==> src/rtl/dmem_pkg.sv <==
// Shared types for the data-memory arbiter.
// Port indices, arbiter states and the request bundle.
package dmem_pkg;

   localparam int DMEM_ADDR_W = 32;
   localparam int DMEM_DATA_W = 32;

   localparam int CPU_PORT = 0;
   localparam int LDR_PORT = 1;

   typedef enum logic {
      OPEN,
      LOCKED
   } arb_state_t;

   typedef struct packed {
      logic                   we;
      logic [DMEM_ADDR_W-1:0] addr;
      logic [DMEM_DATA_W-1:0] wdata;
   } dmem_req_t;

endpackage

==> src/rtl/dmem_arbiter_if.sv <==
// Requester and memory-side signals of the arbiter.
// slave = arbiter side, master = requesters and memory.
interface dmem_arbiter_if #(
   parameter int ADDR_W = 32,
   parameter int DATA_W = 32
);

   logic              p0_req;
   logic              p1_req;
   logic              p0_we;
   logic              p1_we;
   logic [ADDR_W-1:0] p0_addr;
   logic [ADDR_W-1:0] p1_addr;
   logic [DATA_W-1:0] p0_wdata;
   logic [DATA_W-1:0] p1_wdata;
   logic              p1_lock;

   logic              p0_gnt;
   logic              p1_gnt;
   logic              p0_rvalid;
   logic              p1_rvalid;
   logic [DATA_W-1:0] p0_rdata;
   logic [DATA_W-1:0] p1_rdata;
   logic              p0_err;
   logic              p1_err;
   logic              cpu_stall;

   logic              mem_MemWrite;
   logic              mem_Memread;
   logic [ADDR_W-1:0] mem_address;
   logic [DATA_W-1:0] mem_writeData;
   logic [DATA_W-1:0] mem_readData;

   modport slave (
      input  p0_req, p1_req, p0_we, p1_we,
      input  p0_addr, p1_addr,
      input  p0_wdata, p1_wdata, p1_lock,
      output p0_gnt, p1_gnt,
      output p0_rvalid, p1_rvalid,
      output p0_rdata, p1_rdata,
      output p0_err, p1_err, cpu_stall,
      output mem_MemWrite, mem_Memread,
      output mem_address, mem_writeData,
      input  mem_readData
   );

   modport master (
      output p0_req, p1_req, p0_we, p1_we,
      output p0_addr, p1_addr,
      output p0_wdata, p1_wdata, p1_lock,
      input  p0_gnt, p1_gnt,
      input  p0_rvalid, p1_rvalid,
      input  p0_rdata, p1_rdata,
      input  p0_err, p1_err, cpu_stall,
      input  mem_MemWrite, mem_Memread,
      input  mem_address, mem_writeData,
      output mem_readData
   );

endinterface

==> src/rtl/dmem_arbiter_rr.sv <==
// Two-way round-robin grant with a force input
// for port 0 and a hold input that reserves port 1.
module rr_arbiter2 (
   input  logic req0,
   input  logic req1,
   input  logic ptr,
   input  logic force0,
   input  logic hold1,
   output logic gnt0,
   output logic gnt1
);

   logic sel_force;
   logic sel_hold;
   logic sel_both;

   assign sel_force = force0;
   assign sel_hold  = ~force0 & hold1;
   assign sel_both  = ~force0 & ~hold1 & req0 & req1;

   // Force beats hold; otherwise ptr breaks ties.
   always_comb begin
      gnt0 = 1'b0;
      gnt1 = 1'b0;
      unique case (1'b1)
         sel_force: gnt0 = 1'b1;
         sel_hold:  gnt1 = req1;
         sel_both: begin
            gnt0 = ~ptr;
            gnt1 = ptr;
         end
         default: begin
            gnt0 = req0;
            gnt1 = req1;
         end
      endcase
   end

endmodule

==> src/rtl/dmem_arbiter.sv <==
// Shares the data memory between the MEM stage (port 0)
// and the loader (port 1), with lock and anti-starvation.
module dmem_arbiter
   import dmem_pkg::*;
#(
   parameter int DEPTH    = 32,
   parameter int DATA_W   = 32,
   parameter int ADDR_W   = 32,
   parameter int MAX_WAIT = 8
) (
   input logic           clk,
   input logic           rst,
   dmem_arbiter_if.slave bus
);

   localparam int CW = $clog2(MAX_WAIT + 1);
   localparam logic [ADDR_W-1:0] LIMIT = ADDR_W'(DEPTH);
   localparam logic [CW-1:0] FORCE_AT = CW'(MAX_WAIT - 1);
   localparam logic [CW-1:0] SAT = CW'(MAX_WAIT);

   arb_state_t        state;
   logic              rr_ptr;
   logic [CW-1:0]     wait_cnt;

   logic              req0;
   logic              req1;
   logic              force0;
   logic              gnt0;
   logic              gnt1;
   logic              any_gnt;
   logic              oob;
   dmem_req_t         r0;
   dmem_req_t         r1;
   dmem_req_t         sel;

   logic [ADDR_W-1:0] addr_q;
   logic [DATA_W-1:0] wdata_q;
   logic [DATA_W-1:0] rdata0;
   logic [DATA_W-1:0] rdata1;
   logic              rv0;
   logic              rv1;
   logic              err0;
   logic              err1;

   // Reset masks requests so nothing is issued while it is held.
   assign req0   = bus.p0_req & ~rst;
   assign req1   = bus.p1_req & ~rst;
   assign force0 = req0 & (wait_cnt == FORCE_AT);

   rr_arbiter2 u_rr (
      .req0   (req0),
      .req1   (req1),
      .ptr    (rr_ptr),
      .force0 (force0),
      .hold1  (state == LOCKED),
      .gnt0   (gnt0),
      .gnt1   (gnt1)
   );

   assign r0 = '{we:    bus.p0_we,
                 addr:  bus.p0_addr,
                 wdata: bus.p0_wdata};
   assign r1 = '{we:    bus.p1_we,
                 addr:  bus.p1_addr,
                 wdata: bus.p1_wdata};

   assign sel     = gnt1 ? r1 : r0;
   assign any_gnt = gnt0 | gnt1;
   assign oob     = sel.addr >= LIMIT;

   assign bus.p0_gnt    = gnt0;
   assign bus.p1_gnt    = gnt1;
   assign bus.cpu_stall = bus.p0_req & ~gnt0;

   assign bus.mem_MemWrite  = any_gnt & sel.we & ~oob;
   assign bus.mem_Memread   = any_gnt & ~sel.we & ~oob;
   assign bus.mem_address   = any_gnt ? sel.addr : addr_q;
   assign bus.mem_writeData = any_gnt ? sel.wdata : wdata_q;

   assign bus.p0_rdata  = rdata0;
   assign bus.p1_rdata  = rdata1;
   assign bus.p0_rvalid = rv0;
   assign bus.p1_rvalid = rv1;
   assign bus.p0_err    = err0;
   assign bus.p1_err    = err1;

   // Lock state, round-robin pointer and starvation count.
   always_ff @(posedge clk or posedge rst) begin
      if (rst) begin
         state    <= OPEN;
         rr_ptr   <= 1'(CPU_PORT);
         wait_cnt <= '0;
      end else begin
         if (gnt0)
            rr_ptr <= 1'(LDR_PORT);
         else if (gnt1)
            rr_ptr <= 1'(CPU_PORT);

         if (gnt0)
            wait_cnt <= '0;
         else if (req0 && wait_cnt != SAT)
            wait_cnt <= wait_cnt + 1'b1;

         unique case (state)
            OPEN:
               if (gnt1 & bus.p1_lock)
                  state <= LOCKED;
            LOCKED:
               if (force0 | ~bus.p1_lock)
                  state <= OPEN;
            default: state <= OPEN;
         endcase
      end
   end

   // Read capture, response pulses and held bus values.
   always_ff @(posedge clk or posedge rst) begin
      if (rst) begin
         addr_q  <= '0;
         wdata_q <= '0;
         rdata0  <= '0;
         rdata1  <= '0;
         rv0     <= 1'b0;
         rv1     <= 1'b0;
         err0    <= 1'b0;
         err1    <= 1'b0;
      end else begin
         rv0  <= 1'b0;
         rv1  <= 1'b0;
         err0 <= gnt0 & oob;
         err1 <= gnt1 & oob;
         if (any_gnt) begin
            addr_q  <= sel.addr;
            wdata_q <= sel.wdata;
         end
         if (gnt0 & ~oob & ~sel.we) begin
            rdata0 <= bus.mem_readData;
            rv0    <= 1'b1;
         end
         if (gnt1 & ~oob & ~sel.we) begin
            rdata1 <= bus.mem_readData;
            rv1    <= 1'b1;
         end
      end
   end

endmodule
==> src/flat_wrapper.sv <==
// flat-port wrapper written by rule: the top's interface ports become plain ports
module dmem_arbiter_flat import dmem_pkg::*;
#(
   parameter int DEPTH    = 32,
   parameter int DATA_W   = 32,
   parameter int ADDR_W   = 32,
   parameter int MAX_WAIT = 8
)
  (clk, rst, bus_p0_req, bus_p1_req, bus_p0_we, bus_p1_we, bus_p0_addr, bus_p1_addr, bus_p0_wdata, bus_p1_wdata, bus_p1_lock, bus_p0_gnt, bus_p1_gnt, bus_p0_rvalid, bus_p1_rvalid, bus_p0_rdata, bus_p1_rdata, bus_p0_err, bus_p1_err, bus_cpu_stall, bus_mem_MemWrite, bus_mem_Memread, bus_mem_address, bus_mem_writeData, bus_mem_readData);
  dmem_arbiter_if #(.ADDR_W(ADDR_W), .DATA_W(DATA_W)) bus_i ();
  input logic clk;
  input logic rst;
  input wire logic [$bits(bus_i.p0_req)-1:0] bus_p0_req;
  input wire logic [$bits(bus_i.p1_req)-1:0] bus_p1_req;
  input wire logic [$bits(bus_i.p0_we)-1:0] bus_p0_we;
  input wire logic [$bits(bus_i.p1_we)-1:0] bus_p1_we;
  input wire logic [$bits(bus_i.p0_addr)-1:0] bus_p0_addr;
  input wire logic [$bits(bus_i.p1_addr)-1:0] bus_p1_addr;
  input wire logic [$bits(bus_i.p0_wdata)-1:0] bus_p0_wdata;
  input wire logic [$bits(bus_i.p1_wdata)-1:0] bus_p1_wdata;
  input wire logic [$bits(bus_i.p1_lock)-1:0] bus_p1_lock;
  output wire logic [$bits(bus_i.p0_gnt)-1:0] bus_p0_gnt;
  output wire logic [$bits(bus_i.p1_gnt)-1:0] bus_p1_gnt;
  output wire logic [$bits(bus_i.p0_rvalid)-1:0] bus_p0_rvalid;
  output wire logic [$bits(bus_i.p1_rvalid)-1:0] bus_p1_rvalid;
  output wire logic [$bits(bus_i.p0_rdata)-1:0] bus_p0_rdata;
  output wire logic [$bits(bus_i.p1_rdata)-1:0] bus_p1_rdata;
  output wire logic [$bits(bus_i.p0_err)-1:0] bus_p0_err;
  output wire logic [$bits(bus_i.p1_err)-1:0] bus_p1_err;
  output wire logic [$bits(bus_i.cpu_stall)-1:0] bus_cpu_stall;
  output wire logic [$bits(bus_i.mem_MemWrite)-1:0] bus_mem_MemWrite;
  output wire logic [$bits(bus_i.mem_Memread)-1:0] bus_mem_Memread;
  output wire logic [$bits(bus_i.mem_address)-1:0] bus_mem_address;
  output wire logic [$bits(bus_i.mem_writeData)-1:0] bus_mem_writeData;
  input wire logic [$bits(bus_i.mem_readData)-1:0] bus_mem_readData;
  assign bus_i.p0_req = bus_p0_req;
  assign bus_i.p1_req = bus_p1_req;
  assign bus_i.p0_we = bus_p0_we;
  assign bus_i.p1_we = bus_p1_we;
  assign bus_i.p0_addr = bus_p0_addr;
  assign bus_i.p1_addr = bus_p1_addr;
  assign bus_i.p0_wdata = bus_p0_wdata;
  assign bus_i.p1_wdata = bus_p1_wdata;
  assign bus_i.p1_lock = bus_p1_lock;
  assign bus_p0_gnt = bus_i.p0_gnt;
  assign bus_p1_gnt = bus_i.p1_gnt;
  assign bus_p0_rvalid = bus_i.p0_rvalid;
  assign bus_p1_rvalid = bus_i.p1_rvalid;
  assign bus_p0_rdata = bus_i.p0_rdata;
  assign bus_p1_rdata = bus_i.p1_rdata;
  assign bus_p0_err = bus_i.p0_err;
  assign bus_p1_err = bus_i.p1_err;
  assign bus_cpu_stall = bus_i.cpu_stall;
  assign bus_mem_MemWrite = bus_i.mem_MemWrite;
  assign bus_mem_Memread = bus_i.mem_Memread;
  assign bus_mem_address = bus_i.mem_address;
  assign bus_mem_writeData = bus_i.mem_writeData;
  assign bus_i.mem_readData = bus_mem_readData;
  dmem_arbiter #(.DEPTH(DEPTH), .DATA_W(DATA_W), .ADDR_W(ADDR_W), .MAX_WAIT(MAX_WAIT)) u_core (.clk(clk), .rst(rst), .bus(bus_i));
endmodule
==> config.mk <==
export PLATFORM = ihp-sg13g2
export DESIGN_NAME = dmem_arbiter_flat
export DESIGN_NICKNAME = d
export VERILOG_FILES = /design/src/rtl/dmem_pkg.sv /design/src/rtl/dmem_arbiter_if.sv /design/src/rtl/dmem_arbiter_rr.sv /design/src/rtl/dmem_arbiter.sv /design/src/flat_wrapper.sv
export SDC_FILE = /design/constraint.sdc
export NUM_CORES = 1
export LEC_CHECK = 0
export BUFFER_PORTS_ARGS = -buffer_cell sg13g2_buf_1
export CORE_ASPECT_RATIO = 2
export CORE_MARGIN = 24
export CORE_UTILIZATION = 30
export DETAILED_ROUTE_END_ITERATION = 8
export PLACE_DENSITY = 0.61
export SETUP_SLACK_MARGIN = 0.1
export SLEW_MARGIN = 20
export SYNTH_ARGS = -nofsm -noshare
export SYNTH_HDL_FRONTEND = slang
export SYNTH_SLANG_ARGS = --single-unit
export TNS_END_PERCENT = 50
==> constraint.sdc <==
create_clock -name clk -period 4.55 [get_ports clk]
set_input_delay 0.2275 -clock clk [delete_from_list [all_inputs] [get_ports clk]]
set_output_delay 0.2275 -clock clk [all_outputs]
set_load 0.05 [all_outputs]
After elaboration in Yosys (flattened, before gate mapping):

Cells that the tools add are included.
Widths: inputs -> output; s select.

* bits in registers: 138
* bits of input ports: 167
* output and inout port bits: 137
* logic and storage cells: 61

* add/sub/neg operators: 1
* $lt $le $gt $ge: 1
* equality and inequality tests: 2
* multiplexer cells: 14
* bitwise logic cells: 29
* reductions and logical operators: 3

Operators by type and width (number)
* $mux 65: 1
* $mux 32: 2
* $ge 32x6->1 const B: 1
* $and 1x1->1: 19
* $mux 4: 2
* $not 1->1: 8
* $mux 1: 6
* $add 4x1->4 const B: 1
* $eq 4x3->1 const B: 1
* $ne 4x4->1 const B: 1
* $pmux 1 s2: 2
* $reduce_bool 2->1: 2
* $pmux 1 s3: 1
* $or 1x1->1: 2
* $logic_and 1x1->1: 1

Longest topological paths before layout:

Gate-level depths: netlist (run 1).

* word-level depth: 14
* gate-level depth with buffers: 8
* gate-level depth less buffers: 6

By module:

A second synthesis (run 1) with hierarchy kept.

* cell total of the unflattened synthesis: 568
* area total of the unflattened synthesis: 11200.1 um^2

Modules (own cells, without submodules)
* dmem_arbiter: instances 1, cells an instance 562, area an instance 11143.8 um^2, seq. area each 6760.5 um^2
* rr_arbiter2: instances 1, cells an instance 6, area an instance 56.2 um^2, seq. area each 0.0 um^2

Least setup slack after synthesis (run 1):

OpenSTA, ideal clock, no wires.

* path kind: input -> output
* from: input port rst
* to: output port bus_mem_address[13]
* arrival: 3.597 ns
* required time: 4.323 ns
* path slack: 0.725 ns
* cell stages on the path: 7
* path buffers: 2
* cells stage by stage: inv_1 > nand2_1 > a21o_1 > nand2_1 > buf_8 > buf_4 > mux2_1

* longest elaborated chain between the ends: 10
* elaborated cells between the ends (all ways): 14
* those cells by class: 4 x mux; 10 x bitwise

RTL lines
* start: declaration: line flat_wrapper.sv:12 `input logic rst;`
* $not 1->1 *: line dmem_arbiter.sv:46, dmem_arbiter.sv:47
* $and 1x1->1: line dmem_arbiter.sv:46 `assign req0 = bus.p0_req & ~rst;`
* $and 1x1->1: line dmem_arbiter.sv:48 `assign force0 = req0 & (wait_cnt == FORCE_AT);`
* $not 1->1: line dmem_arbiter_rr.sv:18, dmem_arbiter_rr.sv:19
* $and 1x1->1 (3 in a row): line dmem_arbiter_rr.sv:19 `assign sel_both = ~force0 & ~hold1 & req0 & req1;`
* $pmux 1 s3 / $pmux 1 s2 (equally long branches): line dmem_arbiter_rr.sv:25 `unique case (1'b1)`
* $or 1x1->1 / $mux 65 (equally long branches): line dmem_arbiter.sv:68, dmem_arbiter.sv:67
* $mux 32 *: line dmem_arbiter.sv:77 `assign bus.mem_address = any_gnt ? sel.addr : addr_q;`
* end: declaration: line flat_wrapper.sv:33 `output wire logic [$bits(bus_i.mem_address)-1:0] bus_mem_address;`

Every way passes the cells marked *; elsewhere a longest branch is shown, timed or not.

Worst setup path after layout (run 1):

* from: register u_core.wait_cnt[0]
* to: output port bus_mem_writeData[13]

* longest elaborated chain between the ends: 9
* elaborated cells between the ends (all ways): 12
* those cells by class: 1 x eq/ne; 4 x mux; 7 x bitwise

RTL lines
* start: declaration: line dmem_arbiter.sv:23 `logic [CW-1:0] wait_cnt;`
* start signal: assignment: line dmem_arbiter.sv:102 `wait_cnt <= wait_cnt + 1'b1;`
* $eq 4x3->1 *: line dmem_arbiter.sv:48
* $and 1x1->1 *: line dmem_arbiter.sv:48
* $not 1->1: line dmem_arbiter_rr.sv:18, dmem_arbiter_rr.sv:19
* $and 1x1->1 (3 in a row): line dmem_arbiter_rr.sv:19
* $pmux 1 s3 / $pmux 1 s2 (equally long branches): line dmem_arbiter_rr.sv:25
* $or 1x1->1 / $mux 65 (equally long branches): line dmem_arbiter.sv:68, dmem_arbiter.sv:67
* $mux 32 *: line dmem_arbiter.sv:78 `assign bus.mem_writeData = any_gnt ? sel.wdata : wdata_q;`
* end: declaration: line flat_wrapper.sv:34 `output wire logic [$bits(bus_i.mem_writeData)-1:0] bus_mem_writeData;`

Marks and branches as above.

==> metrics.cfg, run 1 <==
[yosys]
yosysWarningCount=1
synth_nets=595
synth.most_common_cell=mux2_1
synth_cells=428
netlist_area_mm2=0.0114
synth_ff_type=dfrbpq_1
ys_top_cells_by_area=dfrbpq_1 (59%), mux2_1 (31%), buf_8 (1.9%)
avgSynthCellArea_um2=26.6
synth-seq-cells=138
synth.top_cell.area_share_pct=59.3
synth_cell_type_count=28
yosysTopAreaCell=dfrbpq_1
synth_top_cells_by_count=mux2_1 (194), dfrbpq_1 (138), nand2_1 (10)
ys_seq_area_share_pct=59.3

[route]
wirelength_metal2_mm=14.6
routed-wl-metal4_um=325
avgRoutedWirePerCell_um=35.2
routed-wl-metal3_mm=14.0
wl_mm=29.0
drtAntennaViolNets=0
drc=0
num_vias=4610
detail_route.first_pass.iterations=4
via_per_inst=5.60
drt_iter0_drc=153

[cts]
cts_buffers=49
clockBufferDepth=3
clkLatencyLatePin_ns=0.38
cts_tree=done
clock_tree.htree_level_count=5
clk_pin_slew_worst_paths_ns=0.03
cts_root_buf=buf_8
post_cts_resize_count=0
clock_sinks=138

[placed_design]
dp_hpwl_mm=24.4
numPortBuffers=303
place_congestion=0.602
post-place-ws_ns=2.07

[timing]
fin_crit_sh_pct=57.8
report.final.slew_viol_count=0
hold_viol=0
period_needed_ns=2.63
fin_ws_ns=1.92
drv_fanout=1
worstMarginPinSlew_ns=0.387
relSlewSlack_pct=84.6
setup_tns_ns=0
max_freq_mhz=381
rsz0062_at_grt=false
whs_ns=0.0316
setup_viol=0
finClkSkew_ns=0.00994

[floorplanning]
initial_core_util_pct=30.4
n_tap_cell=0
core-area_mm2=0.0375
dieWidth_um=186
die-height_um=324
ios=304
design.die.area_mm2=0.0602
rows=72

[critical_path]
crit_path_end=bus_mem_writeData[13]
worstPathMaxFanout=8
path_cells=and2_2 -> nand3_1 -> a21o_1 -> nand2_1 -> buf_1 -> buf_1 -> buf_1 -> mux2_1 -> buf_1
crit_top_cell=buf_1
crit_required_ns=4.32
worstSetupPathType=reg2out
slowest_stage=buf_1
endpoint_kind=output pin
reg2reg_from=u_core.wait_cnt[0]
crit_start=u_core.wait_cnt[0]
worst_setup_path_start_kind=flip-flop
worstPathArrival_ns=2.40
rrSetupSlack_ns=2.46
rr_worst_depth=9
critical-path-max-stage-delay_ns=0.28
rr_endpoint=u_core.bus.p0_rdata[17]

[global_routing]
overflow=0
grt_max_degree=17
grt_pass1_vias=5387
grt_pass1_wl_mm=42.0
track_usage_pct=6.55
grt_antenna_before_repair=0

[power_and_ir_drop]
vdd_drop_max_mv=2.36
cellPowerDensity_mw_per_mm2=250
p_leak_nw=1500
report.power.total_mw=3.79

[run_status]
status=finished, violations left
violations=fanout limit

[layout]
nets=982
post-route-util_pct=40.5
drive_gt1_share_pct=7.53
synthToLayoutAreaGrowth_pct=33.4
n_antenna_cell=0

[job]
cap_violations=0

[hold_path]
hold_path_class=in2reg

kinds of logic (layout without fill, tap and decap cells):
| group | Yosys count | after routing | share of synthesized area [%] |
|---|---|---|---|
| mux | 195 | 195 | 31.1 |
| compound gates | 14 | 14 | 1.26 |
| simple gates | 49 | 49 | 4.60 |
| flops | 138 | 138 | 59.3 |
| buf+inv | 32 | 427 | 3.79 |
registers in the layout, indices dropped and copies added (netlist names), 4 cells and up:
signal and count:
u_core.bus.p1_rdata 32, u_core.bus.p0_rdata 32, u_core.wdata_q 32, u_core.addr_q 32
u_core.wait_cnt 4
final cells by class:
type | count | area, um2
Fill cell | 2228 | 22300
Sequential cell | 138 | 6760
Multi-Input combinational cell | 258 | 4210
Timing Repair Buffer | 357 | 2610
Clock buffer | 49 | 1500
Inverter | 11 | 67.1
Clock inverter | 10 | 54.4
where the power goes:
part | switching [mW] | internal, mW
Combinational | 0.338 | 0.168
Clock | 0.434 | 1.05
Sequential | 0.0239 | 1.78
cell usage in the layout (no fill, tap or decap), drive strengths merged:
cell         count
nor2             8
and3             1
buf            404
or2              1
nor3             7
nand4            1
o21ai            5
nor4            12
a21oi            5
nand2b           2
inv             21
nand3            4
a221oi           1
and2             1
dlygate4sd3      2
dfrbpq         138
mux2           195
or3              1
a21o             3
nand2           11
metal layers:
layer / share of wire [%] / up-vias / GRT usage [%]
Metal3: 48 / 26 / 11.2
Metal5: 0 / - / 0
Metal1: - / 2455 / -
Metal4: 1.1 / 0 / 0.0595
Metal2: 50 / 2129 / 15.3
per-stage QoR:
stage | instances | instance area (um2)
global placement | 762 | 13600
floorplan | 428 | 11400
detailed placement | 762 | 13600
finish | 823 | 15200
global route | 823 | 15200
CTS | 821 | 15200
worst min-delay path by stage:
stage	depth (start not counted)	start	end	slack (ns)
floorplan	2	u_core.wait_cnt[3]	u_core.wait_cnt[3]	0.26
global placement	2	u_core.wait_cnt[3]	u_core.wait_cnt[3]	0.29
detailed placement	2	u_core.wait_cnt[3]	u_core.wait_cnt[3]	0.30
CTS	3	bus_p1_lock	u_core.state	0.0006
global route	2	bus_mem_readData[27]	u_core.bus.p1_rdata[27]	0.005
finish	2	bus_p1_we	u_core.bus.p1_rvalid	0.03
timing repair:
item,in CTS,in global routing
endpoints found under the hold margin,0,2
hold buffers,0,2
setup buffers,0,0
worst max-delay path, delay by kind of cell, from the launching register on:
kind,cells,cell delay (ns)
buffers and inverters,4,0.97
AND/OR/NAND/NOR,3,0.41
flip-flops,1,0.22
multiplexers,1,0.22
AO/OA/AOI/OAI,1,0.19
No activity file was read; power rests on OpenSTA's default activity.
==> run 2, diff against run 1 <==
Clock period 4.55 ns to 2.5 ns, I/O delays scaled along.
==> run 2 against run 1 <==
Effect of this change: the run still ends with fanout limit unresolved; first-iteration DRC count is 4.6% higher; critical path depth is 1 lower; clock power is 82% higher; sequential share of layout area is 2.1 points lower; cell count is 4.3% higher; non-clock buffer count is 35 higher.
==> metrics.cfg, run 2 (same netlist as run 1, synthesis figures left out) <==
[hold_path]
hold_path_class=in2reg
min_to=u_core.wdata_q[2]
whs_path_depth=3  ; +1
min_from=bus_p1_wdata[2]

[timing]
fin_crit_sh_pct=86.4
finClkSkew_ns=0.00580  ; -0.00413 ns
hold_viol=0  ; unchanged
setup_viol=0  ; unchanged
max_freq_mhz=463
relSlewSlack_pct=84.4  ; -0.20 points
whs_ns=0.0522  ; +0.0206 ns
worstMarginPinSlew_ns=0.392  ; +0.00507 ns
fin_ws_ns=0.340  ; -1.58 ns
setup_tns_ns=0  ; unchanged
drv_fanout=1  ; unchanged
rsz0062_at_grt=false
period_needed_ns=2.16
report.final.slew_viol_count=0  ; unchanged

[power_and_ir_drop]
cellPowerDensity_mw_per_mm2=438  ; +76%
p_leak_nw=1480  ; -1.7%
p_int_mw=5.54  ; +85%
net-switching-power_mw=1.46  ; +83%
power.share.clock_pct=38.6  ; -0.5 points
swShare_pct=20.8  ; -0.14 points
vdd_drop_max_mv=4.12  ; +75%
report.power.total_mw=6.99  ; +84%
combPwrFrac_pct=14.4  ; +1.1 points
seqPwrFrac_pct=47.0  ; -0.6 points

[global_routing]
track_usage_pct=6.55  ; unchanged
grt_max_degree=17  ; unchanged
grt_pass1_vias=5600  ; +4.0%
grt_pass1_wl_mm=42.7  ; +1.8%
overflow=0  ; unchanged
grt_antenna_before_repair=0  ; unchanged

[route]
wl_mm=28.9  ; -0.33%
drt_iter0_drc=160  ; +4.6%
via_per_inst=5.65  ; +0.83%
wirelength_metal2_mm=13.7  ; -5.9%
num_vias=4846  ; +5.1%
routed-wl-metal3_mm=15.0  ; +7.0%
drtAntennaViolNets=0  ; unchanged
routed-wl-metal4_um=96  ; -70%
drc=0  ; unchanged
detail_route.first_pass.iterations=4  ; unchanged
avgRoutedWirePerCell_um=33.7  ; -4.4%

[placed_design]
place_congestion=0.597  ; -0.81%
post-place-ws_ns=0.693  ; -1.38 ns
placed_cells=765  ; +0.39%
numPortBuffers=303  ; unchanged
dpl_cell_area_mm2=0.0138  ; +1.7%
dp_hpwl_mm=23.7  ; -3.0%

[critical_path]
endpoint_kind=output pin
worstPathMaxFanout=8  ; unchanged
rr_endpoint=u_core.addr_q[26]
crit_required_ns=2.38  ; -1.94 ns
reg2reg_from=u_core.wait_cnt[0]
worst_setup_path_start_kind=flip-flop
worstSetupPathType=reg2out
rrSetupSlack_ns=0.90  ; -1.56 ns
rr_worst_depth=7  ; -2
worstPathArrival_ns=2.04  ; -0.36 ns

[floorplanning]
design.die.area_mm2=0.0602  ; unchanged
rows=72  ; unchanged
core-area_mm2=0.0375  ; unchanged
ios=304  ; unchanged
initial_core_util_pct=30.4  ; unchanged
dieWidth_um=186  ; unchanged
die-height_um=324  ; unchanged
n_tap_cell=0  ; unchanged

[layout]
nets=1017  ; +3.6%
post-route-util_pct=42.6  ; +2.0 points
stdcell_count=858  ; +4.3%
synthToLayoutAreaGrowth_pct=40.0
n_antenna_cell=0  ; unchanged
drive_gt1_share_pct=9.91  ; +2.4 points
final_cell_mix=buf_1 (336), mux2_1 (194), dfrbpq_1 (138)
final_area_mm2=0.0160  ; +5.0%
mostFrequentLayoutCell=buf_1

[cts]
cts_buffers=49  ; unchanged
cts_tree=done
clock_tree.htree_level_count=5  ; unchanged
cts_root_buf=buf_8
clockBufferDepth=3  ; unchanged
cts_setup_buffers=0  ; unchanged
clkLatencyLatePin_ns=0.36  ; -0.02 ns
clock_sinks=138  ; unchanged
cts_hold_buf=34  ; +34
clk_pin_slew_worst_paths_ns=0.03  ; about the same
post_cts_resize_count=0  ; unchanged

[run_status]
violations=fanout limit
status=finished, violations left

[job]
cap_violations=0  ; unchanged

-- run 2: cell types whose count changed in the layout (fill, tap and decap cells not counted) --
cell,before,now
buf_2,0,10
dlygate4sd3_1,2,34
buf_1,355,336
inv_1,19,18
inv_4,1,2
buf_4,0,1
buf_8,33,44
-- run 2: worst max path at each step --
stage,slack [ns],cells past startpoint,start,to
after floorplan,0.60,7,rst,u_core.addr_q[13]
after global placement,0.71,8,u_core.wait_cnt[0],bus_mem_address[29]
after detailed placement,0.69,8,u_core.rr_ptr,bus_mem_address[29]
after CTS,0.28,8,u_core.rr_ptr,bus_mem_address[29]
after global routing,0.15,8,u_core.rr_ptr,bus_mem_address[30]
final,0.34,8,u_core.rr_ptr,bus_mem_writeData[24]
-- run 2: power by group through the flow --
| stage | logic [mW] | clock network [mW] | registers [mW] |
|---|---|---|---|
| after floorplan | 0.669 | 0 | 3.30 |
| after global placement | 0.988 | 0 | 3.31 |
| after detailed placement | 0.990 | 0 | 3.31 |
| after CTS | 1.02 | 2.74 | 3.29 |
| after global routing | 1.08 | 2.86 | 3.30 |
| final | 1.01 | 2.70 | 3.29 |
-- run 2: final cells by class --
class | instances | area [um2]
fill | 2154 | 21500
multi-input combinational | 258 | 4210
clock buffer | 49 | 1500
inverter | 11 | 72.6
clock inverter | 10 | 54.4
timing repair buffer | 392 | 3360
sequential | 138 | 6760
-- run 2: metal layers --
layer	GRT usage, %	vias to the layer above	part of all wire [%]
Metal1	-	2517	-
Metal2	14.6	2302	48
Metal3	11.8	27	52
Metal4	0	0	0.33
Metal5	0	-	0
-- run 2: critical path: stages (launching register included) --
cell and delay (ns):
dfrbpq_1 0.21, a21oi_1 0.14, inv_1 0.07, a21o_1 0.17
nand2_1 0.32, buf_8 0.18, buf_1 0.18, mux2_1 0.18
buf_1 0.22
==> run 3, diff against run 2 <==
Settings changed: PLACE_DENSITY 0.61 to 0.63.
Clock period 2.5 ns to 1.8 ns, I/O delays scaled along.
==> run 3 against run 2 <==
Effect of this change: the flow still finishes with violations (fanout limit); count of clock-buffer cells in the layout unchanged; clock power up 40%; combinational power up 97%; setup slack worse by 0.33 ns; sequential cell count unchanged; sequential power up 39%; cell count up 7.3%; global-route usage up 0.47 points; worst hold slack worse by 0.021 ns; largest power group unchanged.
==> metrics.cfg, run 3 (same netlist as run 1, synthesis figures left out) <==
[timing]
drv_fanout=1  ; unchanged
period_needed_ns=1.79
hold_viol=0  ; unchanged
fin_ws_ns=0.0144  ; -0.325 ns
rsz0062_at_grt=true
fin_crit_sh_pct=99.2
setup_viol=0  ; unchanged
relSlewSlack_pct=88.4  ; +4.0 points
setup_tns_ns=0  ; unchanged
max_freq_mhz=560
finClkSkew_ns=0.0150  ; +0.00916 ns
worstMarginPinSlew_ns=0.292  ; -0.0999 ns
report.final.slew_viol_count=0  ; unchanged

[power_and_ir_drop]
p_leak_nw=1420  ; -4.1%
vdd_drop_max_mv=13.5  ; +230%
cellPowerDensity_mw_per_mm2=577  ; +32%
report.power.total_mw=10.3  ; +48%

[floorplanning]
core-area_mm2=0.0375  ; unchanged
design.die.area_mm2=0.0602  ; unchanged
rows=72  ; unchanged
die-height_um=324  ; unchanged
dieWidth_um=186  ; unchanged
ios=304  ; unchanged
n_tap_cell=0  ; unchanged
initial_core_util_pct=30.4  ; unchanged

[cts]
clkLatencyLatePin_ns=0.38  ; +0.02 ns
cts_tree=done
clock_sinks=138  ; unchanged
clk_pin_slew_worst_paths_ns=0.03  ; about the same
cts_buffers=49  ; unchanged
clockBufferDepth=3  ; unchanged
clock_tree.htree_level_count=5  ; unchanged
cts_root_buf=buf_8

[route]
via_per_inst=5.53  ; -2.1%
num_vias=5092  ; +5.1%
highest_layer=Metal4
routed-wl-metal4_um=310  ; +220%
drt_iter0_drc=235  ; +47%
wl_mm=31.7  ; +9.8%
drtAntennaViolNets=0  ; unchanged
detail_route.first_pass.iterations=4  ; unchanged
wirelength_metal2_mm=15.3  ; +12%
routed-wl-metal3_mm=16.1  ; +6.9%
avgRoutedWirePerCell_um=34.4  ; +2.3%
drc=0  ; unchanged

[layout]
nets=1080  ; +6.2%
final_cell_mix=buf_1 (304), mux2_1 (190), dfrbpq_1 (136)
seqCellArea_mm2=0.00676  ; about the same
n_fill_cell=2005  ; -6.9%
n_antenna_cell=0  ; unchanged
multi_input_area_mm2=0.00422  ; +0.35%
mostFrequentLayoutCell=buf_1
final_area_mm2=0.0179  ; +12%
drive_gt1_share_pct=18.9  ; +9.0 points
post-route-util_pct=47.8  ; +5.2 points
synthToLayoutAreaGrowth_pct=57.1

[hold_path]
hold_path_class=in2reg

[critical_path]
worst_setup_path_start_kind=flip-flop
worstPathArrival_ns=2.03  ; about the same
crit_required_ns=2.04  ; -0.34 ns
worstSetupPathType=reg2reg
endpoint_kind=flip-flop
worstPathMaxFanout=5  ; -3

[global_routing]
overflow=0  ; unchanged
grt_pass1_wl_mm=45.0  ; +5.3%
grt_antenna_before_repair=0  ; unchanged
grt_max_degree=17  ; unchanged
track_usage_pct=7.01  ; +0.47 points
grt_pass1_vias=5804  ; +3.6%

[placed_design]
dp_hpwl_mm=24.6  ; +4.0%
dpl_cell_area_mm2=0.0149  ; +7.6%
post-place-ws_ns=0.214  ; -0.479 ns
numPortBuffers=303  ; unchanged
place_congestion=0.600  ; +0.55%

[run_status]
status=finished, violations left
violations=fanout limit

[job]
cap_violations=0  ; unchanged

==> run 3: cell count changes in the layout (fill, tap and decap cells not counted), moves of 3 or more <==
| cell | change |
|---|---|
| buf_8 | +73 |
| buf_1 | -32 |
| dlygate4sd3_1 | +14 |
| mux2_1 | -4 |
| mux2_2 | +4 |
| buf_16 | +3 |
| buf_2 | +3 |
==> run 3: worst paths after layout <==
path | startpoint | to | slack (ns) | depth (start not counted)
max | u_core.wait_cnt[0] | u_core.state | 0.01 | 21
min | bus_p1_wdata[30] | u_core.wdata_q[30] | 0.03 | 3
max reg2reg | u_core.wait_cnt[0] | u_core.state | 0.01 | 21
min reg2reg | u_core.wait_cnt[3] | u_core.wait_cnt[3] | 0.30 | 2
max in group asynchronous | rst | u_core.wdata_q[30] | 0.68 | 7
min in group asynchronous | rst | u_core.bus.p1_rdata[22] | 0.17 | 3
==> run 3: power breakdown <==
| group | internal [mW] | switching, mW | total (mW) |
|---|---|---|---|
| registers | 4.51 | 0.0599 | 4.57 |
| clock network | 2.65 | 1.12 | 3.77 |
| logic | 1.03 | 0.965 | 1.99 |
==> run 3: metrics by stage <==
stage	cells	hold slack (ns)
floorplan	428	0.149
global placement	774	0.279
detailed placement	774	0.286
CTS	892	0.00809
global route	921	0.000957
finish	921	0.0311
==> run 3: layer usage <==
layer	GRT usage [%]	vias to the layer above
Metal1	-	2651
Metal2	15.9	2381
Metal3	12.5	60
Metal4	0	0
Metal5	0	-
==> run 3: worst max-delay path, stage by stage (launching register included) <==
cell	delay, ns
dfrbpq_2	0.20
and2_2	0.11
nand3_1	0.09
buf_1	0.09
buf_1	0.07
buf_1	0.07
buf_1	0.06
buf_1	0.07
buf_1	0.06
buf_1	0.06
buf_1	0.06
buf_1	0.07
buf_1	0.06
buf_1	0.06
buf_1	0.06
buf_1	0.06
buf_1	0.06
buf_1	0.06
buf_1	0.07
buf_1	0.07
o21ai_1	0.09
a21oi_1	0.06
==> run 3: final cells by class <==
cell class / instances / share of cell area, %
timing repair buffer: 455 / 29.4
multi-input combinational: 258 / 23.6
clock buffer: 49 / 8.40
sequential: 138 / 37.8
inverter: 11 / 0.507
clock inverter: 10 / 0.304
==> run 3: timing repair <==
action,CTS,global route
hold endpoints to repair,66,9
hold buffers,34,14
setup buffers,25,15
setup endpoints to repair,66,67
pin swaps,3,3
resized for setup,28,33
